<file path="config.mk">
export PLATFORM = asap7
export DESIGN_NAME = multicycle_ctrl_ws
export DESIGN_NICKNAME = d
export VERILOG_FILES = /design/src/rtl/multicycle_ctrl_ws.sv
export SDC_FILE = /design/constraint.sdc
export NUM_CORES = 1
export LEC_CHECK = 0
export ABC_CLOCK_PERIOD_IN_PS = 308
export BUFFER_PORTS_ARGS = -buffer_cell BUFx2_ASAP7_75t_R
export CELL_PAD_IN_SITES_DETAIL_PLACEMENT = 1
export CELL_PAD_IN_SITES_GLOBAL_PLACEMENT = 1
export CORE_MARGIN = 1.5
export CORE_UTILIZATION = 40
export CORNER = TC
export DETAILED_ROUTE_END_ITERATION = 8
export PLACE_DENSITY = 0.86
export SETUP_SLACK_MARGIN = 40.0
export SYNTH_ARGS = -nofsm -noshare
export SYNTH_HDL_FRONTEND = slang
export SYNTH_SLANG_ARGS = --single-unit
export TNS_END_PERCENT = 100
</file>
<file path="constraint.sdc">
# times in ps, capacitances in fF
create_clock -name Clock -period 308 [get_ports Clock]
set_input_delay 30.8 -clock Clock [delete_from_list [all_inputs] [get_ports Clock]]
set_output_delay 30.8 -clock Clock [all_outputs]
set_load 5 [all_outputs]
</file>
<file path="src/rtl/multicycle_ctrl_ws.sv">
// Multicycle MIPS control unit with memory wait states, timeout and TRAP.
// Decodes lw/sw/R/beq/j/addi into datapath strobes and mux selects.
module multicycle_ctrl_ws #(
    parameter int unsigned MEM_TIMEOUT     = 16,
    parameter int unsigned CNT_W           = 5,
    parameter bit          TRAP_ON_ILLEGAL = 1'b1
) (
    input  logic       Clock,
    input  logic       Reset,
    input  logic [5:0] OpCode,
    input  logic       Zero,
    input  logic       MemReady,
    output logic       MemReq,
    output logic       CtrMem,
    output logic       IouD,
    output logic       IREsc,
    output logic       MDRCtrl,
    output logic       ULASaidaCtrl,
    output logic       PCEsc,
    output logic [1:0] PCSrc,
    output logic       ULAFonteA,
    output logic [1:0] ULAFonteB,
    output logic [1:0] ULAOp,
    output logic       RegDst,
    output logic       MemParaReg,
    output logic       RegWrite,
    output logic       Error,
    output logic [3:0] Estado
);

    typedef enum logic [3:0] {
        S_FETCH     = 4'd0,
        S_DECODE    = 4'd1,
        S_MEMADDR   = 4'd2,
        S_MEMREAD   = 4'd3,
        S_LW_WB     = 4'd4,
        S_MEMWRITE  = 4'd5,
        S_R_EXEC    = 4'd6,
        S_R_WB      = 4'd7,
        S_BRANCH    = 4'd8,
        S_JUMP      = 4'd9,
        S_ADDI_EXEC = 4'd10,
        S_ADDI_WB   = 4'd11,
        S_TRAP      = 4'd15
    } state_e;

    localparam logic [5:0] OP_R    = 6'h00;
    localparam logic [5:0] OP_J    = 6'h02;
    localparam logic [5:0] OP_BEQ  = 6'h04;
    localparam logic [5:0] OP_ADDI = 6'h08;
    localparam logic [5:0] OP_LW   = 6'h23;
    localparam logic [5:0] OP_SW   = 6'h2B;

    localparam bit TO_EN = (MEM_TIMEOUT != 0);
    localparam logic [CNT_W-1:0] CNT_LAST =
        CNT_W'(TO_EN ? MEM_TIMEOUT - 1 : 0);

    state_e           state_q, state_d;
    logic [CNT_W-1:0] cnt_q, cnt_d;
    logic             wait_st;
    logic             timeout;

    assign wait_st = (state_q == S_FETCH) ||
                     (state_q == S_MEMREAD) ||
                     (state_q == S_MEMWRITE);

    // MemReady in the last allowed cycle still completes normally
    assign timeout = TO_EN && wait_st && !MemReady &&
                     (cnt_q == CNT_LAST);

    always_ff @(posedge Clock or negedge Reset) begin
        if (!Reset) begin
            state_q <= S_FETCH;
            cnt_q   <= '0;
        end else begin
            state_q <= state_d;
            cnt_q   <= cnt_d;
        end
    end

    always_comb begin
        state_d = state_q;
        case (state_q)
            S_FETCH: begin
                if (MemReady) state_d = S_DECODE;
            end
            S_DECODE: begin
                case (OpCode)
                    OP_LW, OP_SW: state_d = S_MEMADDR;
                    OP_R:         state_d = S_R_EXEC;
                    OP_BEQ:       state_d = S_BRANCH;
                    OP_J:         state_d = S_JUMP;
                    OP_ADDI:      state_d = S_ADDI_EXEC;
                    default:
                        state_d = TRAP_ON_ILLEGAL ? S_TRAP : S_FETCH;
                endcase
            end
            S_MEMADDR: begin
                state_d = (OpCode == OP_LW) ? S_MEMREAD : S_MEMWRITE;
            end
            S_MEMREAD: begin
                if (MemReady) state_d = S_LW_WB;
            end
            S_MEMWRITE: begin
                if (MemReady) state_d = S_FETCH;
            end
            S_LW_WB:     state_d = S_FETCH;
            S_R_EXEC:    state_d = S_R_WB;
            S_R_WB:      state_d = S_FETCH;
            S_BRANCH:    state_d = S_FETCH;
            S_JUMP:      state_d = S_FETCH;
            S_ADDI_EXEC: state_d = S_ADDI_WB;
            S_ADDI_WB:   state_d = S_FETCH;
            S_TRAP:      state_d = S_TRAP;
            default:     state_d = S_TRAP;
        endcase
        if (timeout) state_d = S_TRAP;
    end

    // Counter restarts on every state change, so entry clears it
    always_comb begin
        cnt_d = '0;
        if (wait_st && !MemReady && (state_d == state_q))
            cnt_d = cnt_q + 1'b1;
    end

    always_comb begin
        MemReq       = 1'b0;
        CtrMem       = 1'b0;
        IouD         = 1'b0;
        IREsc        = 1'b0;
        MDRCtrl      = 1'b0;
        ULASaidaCtrl = 1'b0;
        PCEsc        = 1'b0;
        PCSrc        = 2'b00;
        ULAFonteA    = 1'b0;
        ULAFonteB    = 2'b00;
        ULAOp        = 2'b00;
        RegDst       = 1'b0;
        MemParaReg   = 1'b0;
        RegWrite     = 1'b0;
        Error        = 1'b0;
        if (!Reset) begin
            // Strobes held off during reset; muxes parked at fetch values
            ULAFonteB = 2'b01;
        end else begin
            case (state_q)
                S_FETCH: begin
                    MemReq    = 1'b1;
                    ULAFonteB = 2'b01;
                    IREsc     = MemReady;
                    PCEsc     = MemReady;
                end
                S_DECODE: begin
                    ULAFonteB    = 2'b11;
                    ULASaidaCtrl = 1'b1;
                end
                S_MEMADDR: begin
                    ULAFonteA    = 1'b1;
                    ULAFonteB    = 2'b10;
                    ULASaidaCtrl = 1'b1;
                end
                S_MEMREAD: begin
                    MemReq  = 1'b1;
                    IouD    = 1'b1;
                    MDRCtrl = MemReady;
                end
                S_LW_WB: begin
                    MemParaReg = 1'b1;
                    RegWrite   = 1'b1;
                end
                S_MEMWRITE: begin
                    MemReq = 1'b1;
                    CtrMem = 1'b1;
                    IouD   = 1'b1;
                end
                S_R_EXEC: begin
                    ULAFonteA    = 1'b1;
                    ULAOp        = 2'b10;
                    ULASaidaCtrl = 1'b1;
                end
                S_R_WB: begin
                    RegDst   = 1'b1;
                    RegWrite = 1'b1;
                end
                S_BRANCH: begin
                    ULAFonteA = 1'b1;
                    ULAOp     = 2'b01;
                    PCSrc     = 2'b01;
                    PCEsc     = Zero;
                end
                S_JUMP: begin
                    PCSrc = 2'b10;
                    PCEsc = 1'b1;
                end
                S_ADDI_EXEC: begin
                    ULAFonteA    = 1'b1;
                    ULAFonteB    = 2'b10;
                    ULASaidaCtrl = 1'b1;
                end
                S_ADDI_WB: begin
                    RegWrite = 1'b1;
                end
                S_TRAP: begin
                    Error = 1'b1;
                end
                default: begin
                    Error = 1'b1;
                end
            endcase
        end
    end

    assign Estado = state_q;

endmodule
</file>
# ---- After elaboration in Yosys (flattened, before gate mapping)
# Cells that the tools add are included.
dict set report totals {
  ff_bits 9
  output_inout_bits 22
  wordCells 76
}
dict set report classes {
  addsub 1
  eq_ne 18
  n_mux 38
  n_reduce_logical 17
}
# operator count
set ops {}
lappend ops {{4-bit one-hot mux with 8 select lines} 1}
lappend ops {{1-bit 2-to-1 mux} 23}
lappend ops {{4-bit one-hot mux with 5 select lines} 1}
lappend ops {{4-bit by 3-bit == test with 1-bit output, second input constant} 4}
lappend ops {{4-bit == test, second input constant} 4}
lappend ops {{4-bit 2-to-1 mux} 4}
lappend ops {{6-bit == test, second input constant} 2}
lappend ops {{12-bit OR reduction} 1}
lappend ops {{4-bit by 2-bit == test with 1-bit output, second input constant} 2}
lappend ops {{2-bit one-hot mux with 2 select lines} 2}
lappend ops {{4-bit OR reduction} 2}
lappend ops {{6-bit by 2-bit == test with 1-bit output, second input constant} 1}
lappend ops {{6-bit by 3-bit == test with 1-bit output, second input constant} 1}
lappend ops {{6-bit by 4-bit == test with 1-bit output, second input constant} 1}
lappend ops {{6-bit zero test} 1}
lappend ops {{2-bit 2-to-1 mux} 3}
lappend ops {{2-bit one-hot mux with 3 select lines} 1}
lappend ops {{2-bit OR reduction} 3}
lappend ops {{3-bit OR reduction} 2}
lappend ops {{5-bit by 1-bit adder with 5-bit output, second input constant} 1}
lappend ops {{5-bit by 4-bit == test with 1-bit output, second input constant} 1}
lappend ops {{5-bit 2-to-1 mux} 1}
lappend ops {{5-bit OR reduction} 1}
lappend ops {{4-bit by 1-bit == test with 1-bit output, second input constant} 1}
lappend ops {{7 further kinds} 10}

# ---- Longest topological paths before layout
# Gate-level depths: netlist of the first run.
dict set report depth {
  ltp_word 9
  ltp_mapped 7
}

# ---- Worst setup path before layout of the first run
# Ideal clock, no wire load.
dict set report synth_timing {
  path_type {register -> register}
  start {reg state_q[2], in the netlist Estado[2]}
  end {reg cnt_q[4]}
  setup_ps 8.3
  arrival_ps 277.3
  slack_ps 22.4
  path_stages_with_launch 8
  path_buffers 1
  synth_period_minus_slack_ps 285.6
  cell_sequence {DFFASRHQNx1 BUFx12f INVx8 OR5x1 AO21x2 AND5x2 OA211x2 OA21x2}
}
dict set report synth_between {
  elab_chain_len 9
  elab_cells_between_ends 25
}
# element line_no
set synth_lines {}
lappend synth_lines {{start, declared} 58} ;# state_e state_q, state_d;
lappend synth_lines {{start signal, assigned} 76} ;# state_q <= state_d;
lappend synth_lines {{parallel branches: the longest is 7 deep, another holds 4-bit one-hot mux with 8 select lines} --}
lappend synth_lines {{1-bit logical AND *} 123} ;# if (wait_st && !MemReady && (state_d == state_q))
lappend synth_lines {{5-bit 2-to-1 mux *} 123}
lappend synth_lines {{net cnt_d[4]} 59} ;# logic [CNT_W-1:0] cnt_q, cnt_d;
lappend synth_lines {{end signal, assigned} 77} ;# cnt_q <= cnt_d;
lappend synth_lines {{end, declared} 59}
# Mark *: on every way through the listed nets, which the timed path passes.

# ---- Worst setup path in the final report of the first run
dict set report layout_timing {
  start {reg state_q[0], in the netlist Estado[0]}
  end {reg cnt_q[4]}
}
# The elaborated chain is that of the path after synthesis.

==> results of run 1 <==
## through the flow
step / hold slack, ps / utilization [%] / cells / setup slack, ps
2_1_floorplan: 9.64 / - / 134 / 30.6
6_report: 2.63 / 60.7 / 227 / 17.2
3_5_place_dp: 34.5 / 51.6 / 206 / 20.9
3_3_place_gp: 33.7 / 51.6 / 206 / 26.0
4_1_cts: 5.54 / 58.2 / 222 / 23.2
5_1_grt: 2.07 / 60.7 / 227 / 11.7
## per-layer routing
metal	share of wire [%]	up-vias	track usage, %
M7	0	-	0
M6	0	0	0
M5	3.3	0	2.76
M4	7.2	21	1.24
M3	53	83	14.1
M2	36	810	13.5
M1	-	559	-
## layout make-up
class	instances	area (µm²)	share of cell area, %
Multi-Input combinational cell	96	10.6	48.2
Timing Repair Buffer	57	5.47	24.8
Sequential cell	9	3.41	15.5
Tap cell	44	1.28	5.83
Inverter	8	0.554	2.52
Tie cell	9	0.394	1.79
Clock buffer	4	0.292	1.32
## synthesized netlist by cell type, types with 2 or more instances
cell         number  share of area [%]
AND2x2           11                6.4
AND3x1           12                6.9
AND4x1            6                4.0
AO21x1           12                6.9
AO22x1            2                1.7
BUFx2             8                3.8
BUFx3             2                1.2
DFFASRHQNx1       9                 23
INVx1             5                1.4
NAND2x1           9                5.2
NAND3x1           2                2.1
NOR2x1            4                2.3
OA211x2           4                3.1
OA21x2            4                2.7
OAI21x1           5                3.8
OR3x1             3                1.7
OR4x1             7                4.7
OR5x1             2                1.5
XOR2x2            5                5.3
## path summary, 6_finish.rpt
| check | to | slack [ps] | depth (start not counted) |
|---|---|---|---|
| max in group asynchronous | Estado[0] | 247 | 3 |
| min in group Clock | Estado[2] | 41 | 4 |
| worst min-delay path | cnt_q[2] | 3 | 2 |
| worst max register to register | cnt_q[4] | 17 | 7 |
| worst min register to register | cnt_q[3] | 73 | 2 |
| worst max-delay path | cnt_q[4] | 17 | 7 |
## worst max-delay path, stage by stage (launching register included)
cell	delay, ps
DFFASRHQNx1	69
BUFx3	32
XOR2x2	28
OR4x1	36
AO21x2	30
AND5x2	27
OA211x2	37
OA21x2	24
## what timing repair did
item,CTS,global route
endpoints found under the setup margin,17,17
hold endpoints to repair,8,0
resized for setup,25,13
pin swaps,6,5
hold buffers,1,0
gates cloned,0,1
setup buffers,11,4
## cells by family after synthesis
group                  count (synthesis)  share of synthesized area, %
buffers and inverters                 20                          11.0
XOR/XNOR                               5                          5.29
AND/OR/NAND/NOR                       60                          39.3
other                                  1                         0.289
flip-flops                             9                          22.5
AO/OA/AOI/OAI                         31                          21.7
## where the power goes
part	leakage, µW	total (µW)	internal (µW)	switching (µW)
clock	0.000273	25.8	13.1	12.7
sequential	0.00153	23.4	23.4	0
combinational	0.0244	13.1	4.96	8.09
total	0.0262	62.2	41.5	20.8
## sequential cells by signal (all words and copies together) (netlist names)
signal  flops
Estado      4
cnt_q       5
==> run metrics, run 1 <==
# port buffers=31; synthesized flop and latch total=9; die extent in x=roughly 9 µm; Final period util=between 90 and 100%; clk slew on worst S/H paths=around 20 ps; CTS Sinks=9; Fill cells=292; CTS Buf Count=3; CP required=roughly 340 ps; status=completed; reg-to-reg startpoint=Estado[0]; total power=~62 µW; final hold violation count=0; wire length per cell=just over 2 µm; ant diodes=0; gr usage total=6.57%; vias in the first global route=1407; DRT antenna net count=0; Syn-to-layout area delta=45.3%; row cnt=22; Vias per Instance=approximately 6.5; DRT M2 WL=around 170 µm; share of cells above drive strength 1=53.0%; Cells after Synth=about 130; dpl hpwl=slightly above 300 µm; Cell Pwr Density=about 2800 nW/µm²; HP Class=input pin to async pin; clock buffer depth=2; Post-Syn Area=~15 µm²; critical path class=flop to flop; WL M4=roughly 33 µm; DR pass1 iterations=2; yosys warns=1; global route total overflow=0; vias=around 1500; clock latency at the later pin of the worst-skew pair=40 ps; area of the die=between 80 and 90 µm²; fin. max-slew vios=0; num ports=32; CTS tree=done; Worst-Margin Slew=between 50 and 60 ps; number of remaining DRC errors=0; routability cong.=about 0.48; CP arrival=325 ps; nature of the critical path startpoint=flop; core area=36.2 µm²; Peak VDD IR=around 0.00072 V; clock skew=~3.4 ps; starting density of the core=roughly two fifths; Max-Slew Margin vs Limit=between 80% and 90%; commonest cells after routing, fill and taps aside=BUFx3, BUFx2, AO21x1, AND3x1; iteration-0 DRC count of the detailed router=17; routed wire length=around 460 µm; Mean Syn Cell Area=about 0.12 µm²; M3 routed WL=about 240 µm; commonest non-fill, non-tap cell in the layout=BUFx3; fmax=about 3.4 GHz; fin nets=about 190; Synth cell types=33; Fin Setup TNS=0 ps; first-pass GRT wire length=around 720 µm; CP endpoint kind=flop; Die Ht=between 9 and 10 µm; cell area after layout=about 22 µm²; Static Leakage=about 0.026 µW; post-synthesis sequential area ratio=~23%; pin count of the biggest net entering global routing=13; FFs w/ async S/R, synth=100%; prevailing post-synth register cell=DFFASRHQNx1; RSZ-0062 raised after global routing=true; max_cap viols=0; Final setup viols=0; critical path launch point=Estado[0]; H-Tree Depth=1; maximum fanout along the worst path=4; fin crit period=a little under 300 ps; root buffer selected by CTS=BUFx2; Area after DPL=between 15 and 20 µm²
Note: power is estimated with default switching activity, not from simulation.
==> inputs of run 2 (changes only) <==
--- a/config.mk
+++ b/config.mk
@@ -5,6 +5,7 @@
 export SDC_FILE = /design/constraint.sdc
 export NUM_CORES = 1
 export LEC_CHECK = 0
+export ABC_AREA = 1
 export ABC_CLOCK_PERIOD_IN_PS = 308
 export BUFFER_PORTS_ARGS = -buffer_cell BUFx2_ASAP7_75t_R
 export CELL_PAD_IN_SITES_DETAIL_PLACEMENT = 1
@@ -13,6 +14,7 @@
 export CORE_UTILIZATION = 40
 export CORNER = TC
 export DETAILED_ROUTE_END_ITERATION = 8
+export HOLD_SLACK_MARGIN = 6.0
 export PLACE_DENSITY = 0.86
 export SETUP_SLACK_MARGIN = 40.0
 export SYNTH_ARGS = -nofsm -noshare
==> run metrics, run 2 <==
status=completed; share of cells above drive strength 1=52.6% (-0.43 points); fmax=3.46 GHz (+0.58%); max_cap viols=0 (unchanged); num ports=32 (unchanged); max incr delay on CP=64 ps (-5 ps); vias in the first global route=1239 (-12%); critical path buffer and inverter count=2 (+1); CTS tree=done; fin nets=205 (+5.7%); area of the die=85.8 µm² (+2.4%); nature of the critical path startpoint=flop; area share of the leading cell type in the synthesized netlist=21.7% (-0.77 points); Area after DPL=19.3 µm² (+3.3%); reg-to-reg startpoint=Estado[2]; H-Tree Depth=1 (unchanged); cell area after layout=22.5 µm² (+2.3%); gr usage total=5.55% (-1.0 points); top cells by area, synth=DFFASRHQNx1, NOR2x1, NAND2x1, AND2x2, AND3x1; Psw=228 µW (+1000%); root buffer selected by CTS=BUFx2; Worst R2R Path Depth=10 (+3); HP Class=input pin to async pin; fin. max-slew vios=0 (unchanged); Cells after Synth=131 (+4.0%); Peak VDD IR=0.00510 V (+610%); commonest cells after routing, fill and taps aside=BUFx3, BUFx2, INVx1; delay-heaviest family, CP=simple AND/OR/NAND/NOR gates; Multi-input gate area=11.1 µm² (+4.8%); core area=36.9 µm² (+1.8%); vias=1323 (-10%); Max-Slew Margin vs Limit=69.8% (-13 points); Critical R2R Capture=cnt_q[2]; number of flip-flops under the largest register name=5 (unchanged); clock skew=2.16 ps (-1.21 ps); global route total overflow=0 (unchanged); Post-Syn Area=15.7 µm² (+3.6%); clk slew on worst S/H paths=18 ps (-2 ps); leading cell types by count after synthesis=NOR2x1, INVx1, NAND2x1; Vias per Instance=5.56 (-14%); Final period util=93.9% (-0.54 points); commonest non-fill, non-tap cell in the layout=BUFx3; crit path cell chain=BUFx3 -> AND2x4 -> BUFx6f -> NAND2x2 -> NAND2x2 -> OAI21x1 -> NOR2x2 -> OAI21x1 -> NAND2x2 -> AOI211x1; Final setup viols=0 (unchanged); clock latency at the later pin of the worst-skew pair=39 ps (about the same); Synth area leader=DFFASRHQNx1; die extent in x=9.26 µm (+1.2%); Syn-to-layout area delta=43.6%; CP arrival=308 ps (-16 ps); M3 routed WL=231 µm (-5.3%); DR pass1 iterations=4 (+2); row cnt=22 (unchanged); FF/Latch Area=3.41 µm² (unchanged); pin count of the biggest net entering global routing=27 (+14); RSZ-0062 raised after global routing=true; Cell Pwr Density=19700 nW/µm² (+600%); CTS Buf Count=3 (unchanged); dpl hpwl=317 µm (+4.1%); top-count cell post-synth=NOR2x1; Static Leakage=0.0200 µW (-24%); starting density of the core=42.5% (+0.73 points); Seq pwr share=10.7% (-27 points); CP required=327 ps (-14 ps); final cell utilization of the core=61.1% (+0.33 points); prevailing post-synth register cell=DFFASRHQNx1; post-synthesis sequential area ratio=21.7% (-0.77 points); number of remaining DRC errors=0 (unchanged); routability cong.=0.474 (-1.2%); routed wire length=436 µm (-5.4%); Worst-Margin Slew=96.7 ps (+42.9 ps); CP endpoint kind=flop; critical path class=flop to flop; ant diodes=0 (unchanged); yosys warns=1 (unchanged); DRT antenna net count=0 (unchanged); first-pass GRT wire length=623 µm (-14%); WL M4=32 µm (-3.0%); DRT M2 WL=154 µm (-8.3%); Die Ht=9.26 µm (+1.2%); register bank with the most flops=cnt_q; combinational share of power=83.6% (+63 points); Int Pwr=216 µW (+420%); # port buffers=31 (unchanged); FFs w/ async S/R, synth=100% (unchanged); CP dominant cell by count=NAND2x2; CTS Sinks=9 (unchanged); Synth cell types=31 (-6.1%); iteration-0 DRC count of the detailed router=33 (+16); worst hold slack=15.7 ps (+13.1 ps); Fill cells=302 (+3.4%); Fin Setup TNS=0 ps (unchanged); final hold violation count=0 (unchanged); sw frac=51.3% (+18 points); synthesized flop and latch total=9 (unchanged); Mean Syn Cell Area=0.120 µm² (-0.39%); maximum fanout along the worst path=5 (+1); wire length per cell=1.83 µm (-9.8%); Clock Power Share=5.7% (-36 points); r2r setup slk=19 ps (+2 ps); fin crit period=289 ps (-1.67 ps); clock buffer depth=2 (unchanged); CP max-delay cell=DFFASRHQNx1
[run 2: how the worst max path moves through the flow]
stage               cells after the start  endpoint  startpoint  slack, ps
floorplan                               8  cnt_q[0]   Estado[0]         31
global placement                        8  cnt_q[4]   Estado[0]         20
detailed placement                      8  cnt_q[1]   Estado[0]         13
CTS                                     9  cnt_q[1]   Estado[3]         13
global route                           10  cnt_q[1]   Estado[3]         10
finish                                 10  cnt_q[2]   Estado[2]         19
[run 2: area by class of cell]
| type | count | area share, % |
|---|---|---|
| well taps | 44 | 5.70 |
| flip-flops and latches | 9 | 15.1 |
| tie cells | 9 | 1.75 |
| clock buffers | 4 | 1.29 |
| multi-input cells | 98 | 49.4 |
| inverters | 18 | 4.14 |
| repair buffers | 56 | 22.6 |
[run 2: power by group through the flow]
stage | combinational, µW | clock (µW) | sequential (µW)
after detailed placement | 268 | 0 | 57.5
after global routing | 384 | 27.4 | 48.0
after CTS | 318 | 25.3 | 49.4
after floorplan | 232 | 0 | 48.7
final | 371 | 25.2 | 47.5
after global placement | 264 | 0 | 56.7
[run 2: per-layer routing]
metal	track usage (%)	vias up	part of all wire (%)
M1	-	539	-
M2	11.5	707	35
M3	12.0	63	53
M4	1.50	14	7.3
M5	1.65	0	4.1
M6	0	0	0
M7	0	-	0
[run 2: logic make-up (layout without fill, tap and decap cells)]
family | count (synthesis) | count (layout) | synth area share (%)
simple gates | 69 | 69 | 44.7
flops | 9 | 9 | 21.7
xor+xnor | 4 | 4 | 4.09
compound gates | 24 | 24 | 18.9
buf+inv | 23 | 78 | 9.48
other cells | 1 | 9 | 0.279
fa+ha+maj | 1 | 1 | 0.836
[run 2: metrics by stage]
| step | power (µW) | setup WS (ps) | cells |
|---|---|---|---|
| 2_1_floorplan | 281 | 30.6 | 139 |
| 3_3_place_gp | 320 | 20.5 | 212 |
| 3_5_place_dp | 325 | 13.0 | 212 |
| 4_1_cts | 393 | 12.6 | 227 |
| 5_1_grt | 459 | 9.52 | 238 |
| 6_report | 444 | 18.8 | 238 |
[run 2: timing repair]
action,CTS,global route
endpoints found under the hold margin,9,0
setup buffers,10,11
gates resized for setup,16,16
endpoints found under the setup margin,18,22
pin swaps,10,18
hold buffers,1,0
==> inputs of run 3 (changes only) <==
--- a/config.mk
+++ b/config.mk
@@ -13,10 +13,11 @@
 export CORE_MARGIN = 1.5
 export CORE_UTILIZATION = 40
 export CORNER = TC
+export CTS_CLUSTER_DIAMETER = 40
 export DETAILED_ROUTE_END_ITERATION = 8
 export HOLD_SLACK_MARGIN = 6.0
 export PLACE_DENSITY = 0.86
-export SETUP_SLACK_MARGIN = 40.0
+export SETUP_SLACK_MARGIN = 30.0
 export SYNTH_ARGS = -nofsm -noshare
 export SYNTH_HDL_FRONTEND = slang
 export SYNTH_SLANG_ARGS = --single-unit
==> run metrics, run 3 (synthesis results as in run 2) <==
register bank with the most flops=cnt_q; DRT antenna net count=0 (unchanged); clk slew on worst S/H paths=20 ps (+2 ps); clock buffer depth=2 (unchanged); CP required=277 ps (-50 ps); num ports=32 (unchanged); RSZ-0062 raised after global routing=true; clock latency at the later pin of the worst-skew pair=40 ps (about the same); pin count of the biggest net entering global routing=27 (unchanged); root buffer selected by CTS=BUFx2; ant diodes=0 (unchanged); Syn-to-layout area delta=44.3%; status=completed; routed wire length=477 µm (+9.4%); # port buffers=31 (unchanged); clock skew=2.31 ps (+0.148 ps); number of remaining DRC errors=0 (unchanged); maximum fanout along the worst path=5 (unchanged); Final period util=96.3% (+2.4 points); total power=454 µW (+2.1%); critical path class=flop to output port; routability cong.=0.485 (+2.3%); nature of the critical path startpoint=flop; dpl hpwl=320 µm (+0.85%); Cell Pwr Density=20000 nW/µm² (+1.6%); vias=1400 (+5.8%); wire length per cell=2.00 µm (+9.4%); Die Ht=9.26 µm (unchanged); CTS tree=done; share of cells above drive strength 1=53.1% (+0.52 points); area of the die=85.8 µm² (unchanged); fin nets=205 (unchanged); r2r setup slk=12 ps (-7 ps); Max-Slew Margin vs Limit=68.5% (-1.3 points); final hold violation count=0 (unchanged); HP Class=input pin to async pin; iteration-0 DRC count of the detailed router=9 (-73%); Final setup viols=0 (unchanged); H-Tree Depth=1 (unchanged); starting density of the core=42.5% (unchanged); CP endpoint kind=output port; vias in the first global route=1405 (+13%); first-pass GRT wire length=730 µm (+17%); CTS Buf Count=3 (unchanged); Peak VDD IR=0.00581 V (+14%); fmax=3.37 GHz (-2.5%); Vias per Instance=5.88 (+5.8%); CP arrival=266 ps (-43 ps); DR pass1 iterations=2 (-2); Worst-Margin Slew=101 ps (+4.21 ps); core area=36.9 µm² (unchanged); row cnt=22 (unchanged); commonest non-fill, non-tap cell in the layout=BUFx3; global route total overflow=0 (unchanged); number of flip-flops under the largest register name=5 (unchanged); max_cap viols=0 (unchanged); Static Leakage=0.0202 µW (+0.86%); CTS Sinks=9 (unchanged); gr usage total=6.65% (+1.1 points); fin crit period=296 ps (+7.33 ps); die extent in x=9.26 µm (unchanged); commonest cells after routing, fill and taps aside=BUFx3, BUFx2, INVx1, NOR2x1, NAND2x1; final cell utilization of the core=61.4% (+0.32 points); Fin Setup TNS=0 ps (unchanged); fin. max-slew vios=0 (unchanged)
run 3: through the flow:
| step | hold slack [ps] | setup slack [ps] | area, µm² | instances |
|---|---|---|---|---|
| floorplan | 9.64 | 30.1 | 16.1 | 139 |
| global placement | 44.7 | 20.1 | 19.4 | 213 |
| detailed placement | 45.1 | 13.1 | 19.4 | 213 |
| CTS | 13.5 | 23.1 | 21.9 | 235 |
| global route | 14.7 | 7.13 | 22.6 | 238 |
| finish | 15.8 | 11.5 | 22.6 | 238 |
run 3: power by group:
group / internal (µW) / switching, µW
sequential: 39.0 / 12.2
combinational: 158 / 208
clock: 23.5 / 13.6
total: 220 / 233
run 3: critical path, stage by stage, from the launching register on:
cell and delay, ps:
DFFASRHQNx1 80, BUFx3 37, AND2x4 25, AND3x4 27, AO221x1 29, BUFx3 25
run 3: layer usage:
layer | up-vias | part of all wire, % | wire [µm] | track usage [%]
M1 | 539 | - | - | -
M2 | 764 | 36 | 170 | 13.1
M3 | 83 | 54 | 258 | 15.4
M4 | 14 | 6.7 | 32 | 1.17
M5 | 0 | 3.4 | 16 | 2.09
M6 | 0 | 0 | 0 | 0
M7 | - | 0 | 0 | 0
run 3: layout make-up:
type / instances / area [µm²]
tie: 9 / 0.394
inverter: 18 / 0.948
multi-input combinational: 98 / 11.3
sequential: 9 / 3.41
tap: 44 / 1.28
clock buffer: 4 / 0.423
fill: 306 / 14.2
timing repair buffer: 56 / 4.90
run 3: worst paths after layout:
check	from	to	depth (start not counted)
max	Estado[1]	PCEsc	5
min	Reset	Estado[2]	2
max reg2reg	Estado[1]	cnt_q[3]	8
min reg2reg	cnt_q[2]	cnt_q[2]	3
max in group asynchronous	Reset	Estado[1]	2
min in group Clock	OpCode[3]	Estado[2]	5
run 3: timing repair:
item / in CTS / in global routing
pin swaps: 10 / 14
resized for setup: 14 / 16
endpoints found under the hold margin: 9 / 0
setup buffers: 17 / 3
endpoints found under the setup margin: 14 / 19
hold buffers: 1 / 0
